## config.mk

```make
export PLATFORM = ihp-sg13g2
export DESIGN_NAME = fetch_unit
export DESIGN_NICKNAME = d
export VERILOG_FILES = /design/src/rtl/siaa_pkg.sv /design/src/rtl/branch_lut.sv /design/src/rtl/fetch_unit.sv
export SDC_FILE = /design/constraint.sdc
export NUM_CORES = 1
export LEC_CHECK = 0
export ABC_AREA = 0
export BUFFER_PORTS_ARGS = -buffer_cell sg13g2_buf_2
export CORE_MARGIN = 20
export CORE_UTILIZATION = 54
export CTS_CLUSTER_DIAMETER = 100
export DETAILED_ROUTE_END_ITERATION = 7
export PLACE_DENSITY = 0.78
export SLEW_MARGIN = 10
export SYNTH_ARGS = -nofsm -noshare
export SYNTH_HDL_FRONTEND = slang
export SYNTH_HIERARCHICAL = 1
export SYNTH_SLANG_ARGS = --single-unit
```

## constraint.sdc

```tcl
create_clock -name clk -period 1.9 [get_ports clk]
set_input_delay 0.38 -clock clk [delete_from_list [all_inputs] [get_ports clk]]
set_output_delay 0.38 -clock clk [all_outputs]
set_load 0.01 [all_outputs]
```

## src/rtl/siaa_pkg.sv

```systemverilog
// rtl/siaa_pkg.sv - shared types and constants for the SIAA fetch stage
package siaa_pkg;

    localparam int LUT_W = 10;

    typedef enum logic [1:0] {
        IDLE,
        RUN,
        DONE
    } fetch_state_t;

    localparam logic [3:0] OP_BR    = 4'b1100;
    localparam logic [3:0] OP_J     = 4'b1101;
    localparam logic [2:0] IOP_HALT = 3'b110;

    // Branch/jump targets indexed by instr[7:4]; also read by the LUTA datapath.
    localparam logic [LUT_W-1:0] BRANCH_LUT [16] = '{
        10'd0,   10'd20,  10'd40,  10'd60,
        10'd80,  10'd100, 10'd120, 10'd140,
        10'd160, 10'd180, 10'd200, 10'd220,
        10'd240, 10'd260, 10'd280, 10'd300
    };

endpackage

```

## src/rtl/branch_lut.sv

```systemverilog
// rtl/branch_lut.sv - combinational branch-target lookup
module branch_lut
    import siaa_pkg::*;
#(
    parameter int PC_W = 10
) (
    input  logic [3:0]      idx,
    output logic [PC_W-1:0] target
);

    assign target = PC_W'(BRANCH_LUT[idx]);

endmodule

```

## src/rtl/fetch_unit.sv

```systemverilog
// rtl/fetch_unit.sv - program counter, instruction fetch, branch resolve and run control
module fetch_unit
    import siaa_pkg::*;
#(
    parameter int PC_W  = 10,
    parameter int CNT_W = 16
) (
    input  logic             clk,
    input  logic             reset,
    input  logic             start,
    input  logic [PC_W-1:0]  startAddr,
    input  logic [8:0]       imemData,
    input  logic             ctrlBranch,
    input  logic             brCond,
    input  logic             stall,
    output logic [PC_W-1:0]  imemAddr,
    output logic [8:0]       instr,
    output logic             valid,
    output logic             done,
    output logic [CNT_W-1:0] instCnt
);

    fetch_state_t     state_q, state_d;
    logic [PC_W-1:0]  pc_q, pc_d;
    logic [CNT_W-1:0] cnt_q, cnt_d;
    logic [PC_W-1:0]  target;
    logic             is_halt;
    logic             take;
    logic             running;

    branch_lut #(.PC_W(PC_W)) u_lut (
        .idx    (instr[7:4]),
        .target (target)
    );

    assign running  = (state_q == RUN);
    assign imemAddr = pc_q;
    assign instr    = running ? imemData : 9'h000;
    assign done     = (state_q == DONE);
    assign instCnt  = cnt_q;
    // Gated with reset so nothing downstream can write while reset is asserted.
    assign valid    = running & ~stall & ~reset;

    assign is_halt = instr[8] & (instr[2:0] == IOP_HALT);
    assign take    = ctrlBranch & ((instr[0] == OP_J[0]) | brCond);

    always_ff @(posedge clk or posedge reset) begin
        if (reset) begin
            state_q <= IDLE;
            pc_q    <= '0;
            cnt_q   <= '0;
        end else begin
            state_q <= state_d;
            pc_q    <= pc_d;
            cnt_q   <= cnt_d;
        end
    end

    always_comb begin
        state_d = state_q;
        pc_d    = pc_q;
        cnt_d   = cnt_q;
        case (state_q)
            IDLE, DONE: begin
                if (start) begin
                    state_d = RUN;
                    pc_d    = startAddr;
                    cnt_d   = '0;
                end
            end
            RUN: begin
                // Stall outranks both HALT and jump: the instruction is simply held.
                if (!stall) begin
                    cnt_d = (&cnt_q) ? cnt_q : cnt_q + 1'b1;
                    if (is_halt) begin
                        state_d = DONE;
                    end else if (take) begin
                        pc_d = target;
                    end else begin
                        pc_d = pc_q + 1'b1;
                    end
                end
            end
            default: state_d = IDLE;
        endcase
    end

endmodule

```

==> metrics.csv, run 1 <==
metric;value;unit
CTS tree;done;
DR vias;2040;
Final Hold Fails;0;
Synth Instances;262;
per-cell routed wire length;23.76;um
nature of the critical path endpoint;primary output;
DIE AREA;0.01459;mm2
share of cells above drive strength 1;21.49;%
Non-Filler Instances;335;
top-level I/O count;62;
IO buf count;61;
Setup CP Type;flop to primary output;
Clk Latency, worst-skew pair;190;ps
CP arrival;1270;ps
Worst setup SP type;flop;
worst relative slew slack;84.99;%
worst-path maximum fanout;8;
Ys Warns;4;
DR WL Metal3;3.738;mm
DR pass1 iterations;4;
Post-DRT Antenna Nets;0;
routability cong.;0.5538;
Placeable Area;0.006060;mm2
pin count of the biggest net entering global routing;9;
Final Critical Period;1651;ps
CP Buf/Inv Count;3;
post-synth top area cell;dfrbpq_1;
DIE WIDTH;120.8;um
Finished Core Util;68.98;%
post-synthesis cell type count;32;
WHS;313.7;ps
commonest cells after routing, fill and taps aside;buf_2 (63), a21oi_1 (30), o21ai_1 (28), dfrbpq_1 (28);
DRT iter0 DRCs;85;
grt ovf;0;
period utilisation layout;86.90;%
Slew Viols, Final;0;
max incr delay on CP;300;ps
clock buffer count from CTS;5;
clock buffer depth;2;
postcts setup bufs;0;
Metal4 routed WL;177;um
CTS Root Cell;buf_4;
MaxCap Viol Count;0;
wl on Metal2;4.044;mm
P&R area growth vs syn;18.64;%
peak supply drop;5.860;mV
Peak Freq;605.7;MHz
CP max stage cell;nor2b_1;
Fin Setup TNS;0;ps
initial antenna violation count;0;
cell family contributing the most delay on the critical path;buffers and inverters;
share of the synthesized area in the top cell type;38.93;%
drt via density;6.090;
max-fanout violation count;0;
worst min path class;flop to flop;
CTS H-tree depth;2;
row count;20;
Final Routed Wirelength;7.960;mm
number of global-route vias before repair;2067;
critical path cell sequence;nor2b_1, buf_2, buf_1, and2_1, buf_2;
CP most frequent cell;buf_2;
initial core utilization;58.14;%
hpwl dp;6.503;mm
outcome;finished, final reports clean;
RSZ-0062 raised after global routing;no;
CTS Hold Bufs;0;
GR Util All Layers;7.912;%
tapcell count;0;
Final nets;362;
placed insts;330;
required time worst endpoint;1520;ps
CTS sink count;28;
number of gates resized after CTS;0;
first-pass GRT wire length;12.95;mm
Pleak;136.8;nW
Synth area leaders;dfrbpq_1 (39%), a21oi_1 (7.7%), o21ai_1 (7.2%), nor2_1 (4.9%), nand2_1 (4.1%);
sequential area share after synthesis;38.93;%
Ant. Diodes;0;
leading cell type in the layout, fill and taps excluded;buf_2;
Mapped Avg Cell Area;13.45;um2
Setup Skew;1.581;ps
CTS clk-pin slew, worst paths;50;ps
Die Ht;120.8;um
Slew @ Worst Pin;376.3;ps
Final Setup Violations;0;
drc violations;0;
PwrDens;612.8;mW/mm2
area of the mapped netlist;0.003524;mm2
synthesis-stage register bit count;28;
-- where the power goes --
group | total, mW | internal, mW | switching [mW]
Sequential | 1.28 | 1.10 | 0.174
Combinational | 1.07 | 0.444 | 0.625
Clock | 0.214 | 0.0974 | 0.117
-- cell type report --
class                           instances  area, um2
Clock buffer                            5      72.58
Multi-Input combinational cell        193       1874
Sequential cell                        28       1372
Fill cell                             325       1880
Inverter                               24      130.6
Tie cell                                3      21.77
Timing Repair Buffer                   82      709.4
-- cell families after synthesis --
family          Yosys count  share of synthesized area (%)
other cells               1                         0.2060
mux                       2                          1.030
buf+inv                  40                          7.673
compound gates           82                          23.21
xor+xnor                  4                          1.648
flops                    28                          38.93
simple gates            105                          27.29
-- Yosys cell counts (all sizes together) --
cell and n:
a21o 7, a21oi 31, a221oi 4, a22oi 12, and2 15, and3 3
and4 3, buf 16, dfrbpq 28, inv 24, mux2 2, nand2 20
nand2b 4, nand3 13, nand3b 1, nand4 12, nor2 24, nor2b 2
nor3 3, nor4 2, o21ai 28, or3 2, or4 1, tielo 1
xnor2 2, xor2 2
-- metal layers --
layer / up-vias / part of all wire (%) / track usage [%]
Metal1: 1086 / - / -
Metal2: 903 / 51 / 19.38
Metal4: 0 / 2.2 / 0
Metal5: - / 0 / 0
Metal3: 51 / 47 / 13.03
-- flip-flops by register name, summed over array words and instances, names as in the netlist --
register	cells
state_q	2
instCnt	16
imemAddr	10
-- metrics by stage --
| step | cell area [um2] | power, mW | setup WS [ps] |
|---|---|---|---|
| detailed placement | 4108 | 2.352 | 361.4 |
| global route | 4180 | 2.741 | 152.3 |
| global placement | 4108 | 2.334 | 412.5 |
| floorplan | 3538 | 1.944 | 376.1 |
| CTS | 4180 | 2.568 | 242.2 |
| finish | 4180 | 2.562 | 249.0 |
-- path summary, 6_finish.rpt --
| path | startpoint | slack [ps] | cells after the start | endpoint |
|---|---|---|---|---|
| setup / recovery | state_q[0]$_DFFE_PP0P_ | 250 | 5 | instr[2] |
| hold / removal | imemAddr[9]$_DFFE_PP0P_ | 310 | 2 | imemAddr[9]$_DFFE_PP0P_ |
| setup reg to reg | state_q[0]$_DFFE_PP0P_ | 330 | 8 | imemAddr[7]$_DFFE_PP0P_ |
| hold reg to reg | imemAddr[9]$_DFFE_PP0P_ | 310 | 2 | imemAddr[9]$_DFFE_PP0P_ |
| max in group asynchronous | reset | 950 | 4 | imemAddr[1]$_DFFE_PP0P_ |
| min in group asynchronous | reset | 510 | 2 | instCnt[15]$_DFFE_PP0P_ |
-- tightest hold or removal path, cell delays in order (launching register included) --
cell and delay [ps]:
dfrbpq_1 200, a21oi_1 50, nor2_1 30
No activity file was read; power rests on OpenSTA's default activity.
==> run 2: changes to the inputs <==
--- a/config.mk
+++ b/config.mk
@@ -7,11 +7,13 @@
 export LEC_CHECK = 0
 export ABC_AREA = 0
 export BUFFER_PORTS_ARGS = -buffer_cell sg13g2_buf_2
+export CORE_ASPECT_RATIO = 1.2
 export CORE_MARGIN = 20
 export CORE_UTILIZATION = 54
 export CTS_CLUSTER_DIAMETER = 100
 export DETAILED_ROUTE_END_ITERATION = 7
 export PLACE_DENSITY = 0.78
+export REMOVE_ABC_BUFFERS = 1
 export SLEW_MARGIN = 10
 export SYNTH_ARGS = -nofsm -noshare
 export SYNTH_HDL_FRONTEND = slang
==> metrics.csv, run 2 (synthesized netlist as in run 1, its figures left out) <==
metric;value;unit
outcome;finished, final reports clean;
worst relative slew slack;84.62;%
Slew Viols, Final;0;
CTS H-tree depth;2;
peak supply drop;4.029;mV
routability cong.;0.4940;
fill count;342;
CP arrival;1580;ps
Final Routed Wirelength;8.365;mm
Final Setup Violations;0;
row count;22;
hpwl dp;6.776;mm
Final Critical Period;1524;ps
Fin Setup TNS;0;ps
Peak Freq;656.1;MHz
initial antenna violation count;0;
period utilisation layout;80.22;%
Setup Skew;8.332;ps
CTS Hold Bufs;0;
worst slack at placement;398.7;ps
clock buffer count from CTS;5;
nature of the critical path endpoint;flop;
MaxCap Viol Count;0;
CTS clk-pin slew, worst paths;50;ps
Die Ht;128.5;um
pin count of the biggest net entering global routing;9;
DR WL Metal3;3.186;mm
Slew @ Worst Pin;385.5;ps
DR pass1 iterations;4;
number of flip-flops in the largest register;16;
min setup slack post-route;375.9;ps
per-cell routed wire length;25.12;um
DIE WIDTH;113.7;um
Ant. Diodes;0;
top-level I/O count;62;
leading cell type in the layout, fill and taps excluded;buf_2;
PwrDens;617.6;mW/mm2
Post-DRT Antenna Nets;0;
DIE AREA;0.01461;mm2
CTS Root Cell;buf_4;
RSZ-0062 raised after global routing;no;
drt via density;6.441;
number of gates resized after CTS;0;
Setup CP Type;flop to flop;
CTS tree;done;
required time worst endpoint;1950;ps
Worst setup SP type;flop;
drc violations;0;
initial core utilization;57.69;%
Final Hold Fails;0;
Design Area, Final;0.004166;mm2
total power;2.573;mW
Clk Latency, worst-skew pair;190;ps
DRT iter0 DRCs;142;
IO buf count;61;
postcts setup bufs;0;
share of cells above drive strength 1;21.62;%
number of global-route vias before repair;2026;
DR vias;2145;
tapcell count;0;
first-pass GRT wire length;13.00;mm
Non-Filler Instances;333;
grt ovf;0;
P&R area growth vs syn;18.23;%
clock buffer depth;2;
wl on Metal2;4.767;mm
Final nets;360;
max-fanout violation count;0;
commonest cells after routing, fill and taps aside;buf_2 (63), a21oi_1 (30), o21ai_1 (28), dfrbpq_1 (28);
worst-path maximum fanout;8;
CTS sink count;28;
Placeable Area;0.006107;mm2
Pleak;137.3;nW
Metal4 routed WL;401;um
GR Util All Layers;8.030;%
Placed Area;0.004093;mm2
placed insts;328;
worst min path class;flop to flop;
## run 2: cell types whose count changed in the layout (fill, tap and decap cells not counted)
| cell | change |
|---|---|
| buf_1 | -2 |
## run 2: metrics by stage
stage	utilization (%)	hold WS [ps]
finish	68.21	307.0
CTS	68.21	309.9
global route	68.21	324.7
floorplan	-	297.2
global placement	67.02	302.4
detailed placement	67.02	296.4
## run 2: worst paths after layout
check                                        start                      end  slack (ps)  depth (start not counted)
min in group asynchronous                    reset   state_q[1]$_DFFE_PP0P_         550                          2
max in group asynchronous                    reset   instCnt[7]$_DFFE_PP0P_        1050                          3
setup reg to reg            state_q[0]$_DFFE_PP0P_  imemAddr[8]$_DFFE_PP0P_         380                          6
hold / removal             imemAddr[9]$_DFFE_PP0P_  imemAddr[9]$_DFFE_PP0P_         310                          2
hold reg to reg            imemAddr[9]$_DFFE_PP0P_  imemAddr[9]$_DFFE_PP0P_         310                          2
setup / recovery            state_q[0]$_DFFE_PP0P_  imemAddr[8]$_DFFE_PP0P_         380                          6
## run 2: critical path, stage by stage, from the launching register on
cell and delay [ps]:
dfrbpq_1 210, nor2b_1 280, nand2b_1 240, a22oi_1 250, buf_1 180, o21ai_1 70
a221oi_1 140
## run 2: cell type report
class	instances	area [um2]	area share, %
clock buffers	5	72.58	1.742
inverters	24	130.6	3.136
multi-input cells	193	1874	44.99
flip-flops and latches	28	1372	32.93
tie cells	3	21.77	0.5226
repair buffers	80	694.9	16.68
## run 2: report_power, final
group / internal [mW] / switching [mW] / total [mW]
logic: 0.442 / 0.627 / 1.07
clock network: 0.0975 / 0.120 / 0.218
registers: 1.10 / 0.182 / 1.29
total: 1.64 / 0.929 / 2.57
## run 2: metal layers
| metal | part of all wire (%) | GRT usage, % |
|---|---|---|
| Metal2 | 57 | 23.39 |
| Metal4 | 4.8 | 0 |
| Metal5 | 0.11 | 0 |
| Metal3 | 38 | 10.40 |
==> run 3: changes to the inputs <==
==> constraint.sdc (replaced) <==
create_clock -name clk -period 1.52 [get_ports clk]
set_input_delay 0.304 -clock clk [delete_from_list [all_inputs] [get_ports clk]]
set_output_delay 0.304 -clock clk [all_outputs]
set_load 0.01 [all_outputs]
==> metrics.csv, run 3 (synthesized netlist as in run 1, its figures left out) <==
metric;value;unit
outcome;finished, final reports clean;
reg2reg start;instCnt[2]$_DFFE_PP0P_;
DR pass1 iterations;5;
worst min path class;input port to flop;
hpwl dp;6.784;mm
Sw Share;35.55;%
drc violations;0;
Placeable Area;0.006107;mm2
DRT iter0 DRCs;136;
Fin Setup TNS;0;ps
clock share of power;8.4;%
Peak Freq;733.7;MHz
WHS;290.8;ps
CP arrival;1450;ps
Clk Latency, worst-skew pair;200;ps
IO buf count;61;
routability cong.;0.4920;
leading cell type in the layout, fill and taps excluded;buf_2;
row count;22;
Worst setup SP type;flop;
clock buffer count from CTS;5;
P&R area growth vs syn;20.60;%
Reg2Reg Depth;5;
Non-Filler Instances;344;
initial core utilization;57.69;%
CTS clk-pin slew, worst paths;50;ps
pin count of the biggest net entering global routing;9;
Pleak;132.7;nW
Final Setup Violations;0;
Slew @ Worst Pin;306.6;ps
nature of the critical path endpoint;flop;
critical hold path startpoint;startAddr[7];
Final Critical Period;1363;ps
worst relative slew slack;87.77;%
per-cell routed wire length;23.77;um
MaxCap Viol Count;0;
clock buffer depth;2;
Final Hold Fails;0;
DIE AREA;0.01461;mm2
worst-path maximum fanout;6;
drt via density;6.067;
CTS sink count;28;
RSZ-0062 raised after global routing;no;
commonest cells after routing, fill and taps aside;buf_2 (63), a21oi_1 (30), o21ai_1 (28), dfrbpq_1 (28), buf_1 (28);
peak supply drop;7.941;mV
total power;3.240;mW
CTS Root Cell;buf_4;
Logic pwr share;42.7;%
first-pass GRT wire length;12.38;mm
R2R Setup Slk;160;ps
Cell Int Power;2.088;mW
tapcell count;0;
Final Routed Wirelength;8.178;mm
Post-DRT Antenna Nets;0;
Psw;1.152;mW
Ant. Diodes;0;
number of flip-flops in the largest register;16;
Slew Viols, Final;0;
Setup CP Type;flop to flop;
Setup Skew;6.103;ps
PwrDens;762.4;mW/mm2
top-level I/O count;62;
postcts setup bufs;0;
Die Ht;128.5;um
DR vias;2087;
r2r endpoint;instCnt[14]$_DFFE_PP0P_;
hold path depth;3;
initial antenna violation count;0;
number of global-route vias before repair;1936;
CTS tree;done;
share of cells above drive strength 1;21.22;%
Final nets;371;
Hold EP;imemAddr[7]$_DFFE_PP0P_;
sequential power share;48.8;%
DIE WIDTH;113.7;um
max-fanout violation count;0;
GR Util All Layers;7.784;%
period utilisation layout;89.67;%
required time worst endpoint;1610;ps
CTS Hold Bufs;0;
placed insts;339;
CTS H-tree depth;2;
grt ovf;0;
[run 3: cell types whose count changed in the layout (fill, tap and decap cells not counted), sizes merged]
| cell | previous run | this run |
|---|---|---|
| buf | 85 | 96 |
[run 3: cell type report]
| type | count | area, um2 |
|---|---|---|
| tie | 3 | 21.77 |
| timing repair buffer | 91 | 774.7 |
| fill | 338 | 1858 |
| multi-input combinational | 193 | 1878 |
| inverter | 24 | 130.6 |
| sequential | 28 | 1372 |
| clock buffer | 5 | 72.58 |
[run 3: metrics by stage]
step	area [um2]	util [%]	worst slack (ps)
floorplan	3398	-	-59.75
global placement	4173	68.33	165.9
detailed placement	4173	68.33	116.4
CTS	4246	69.52	90.79
global route	4249	69.58	50.96
finish	4249	69.58	157.0
[run 3: how the worst max path moves through the flow]
| stage | startpoint | to | slack (ps) | cells after the start |
|---|---|---|---|---|
| 2_1_floorplan | state_q[0]$_DFFE_PP0P_ | imemAddr[7]$_DFFE_PP0P_ | -60 | 7 |
| 3_3_place_gp | imemData[0] | imemAddr[9]$_DFFE_PP0P_ | 170 | 7 |
| 3_5_place_dp | state_q[0]$_DFFE_PP0P_ | imemAddr[1]$_DFFE_PP0P_ | 120 | 8 |
| 4_1_cts | state_q[0]$_DFFE_PP0P_ | imemAddr[1]$_DFFE_PP0P_ | 90 | 8 |
| 5_1_grt | state_q[0]$_DFFE_PP0P_ | imemAddr[1]$_DFFE_PP0P_ | 50 | 8 |
| 6_report | instCnt[2]$_DFFE_PP0P_ | instCnt[14]$_DFFE_PP0P_ | 160 | 5 |
[run 3: power by group through the flow]
stage	Clock [mW]	Sequential, mW	Combinational, mW
6_report	0.273	1.58	1.38
5_1_grt	0.309	1.61	1.54
2_1_floorplan	0	1.61	0.754
3_5_place_dp	0	1.60	1.39
4_1_cts	0.281	1.58	1.39
3_3_place_gp	0	1.59	1.37
[run 3: per-layer routing]
| layer | vias up | routed length (um) | global-route usage [%] | share of wire, % |
|---|---|---|---|---|
| Metal1 | 1102 | - | - | - |
| Metal2 | 919 | 4871 | 22.59 | 60 |
| Metal3 | 66 | 3036 | 10.15 | 37 |
| Metal4 | 0 | 270 | 0 | 3.3 |
| Metal5 | - | 0 | 0 | 0 |
[run 3: timing repair]
item,4_1_cts,5_1_grt
gates resized for setup,0,1
endpoints found under the setup margin,0,4
endpoints found under the hold margin,0,0
[run 3: critical path, stage by stage (launching register included)]
cell and delay (ps):
dfrbpq_1 250, nand3_1 240, nor4_2 280, nand4_1 220
mux2_1 160, a21o_1 100
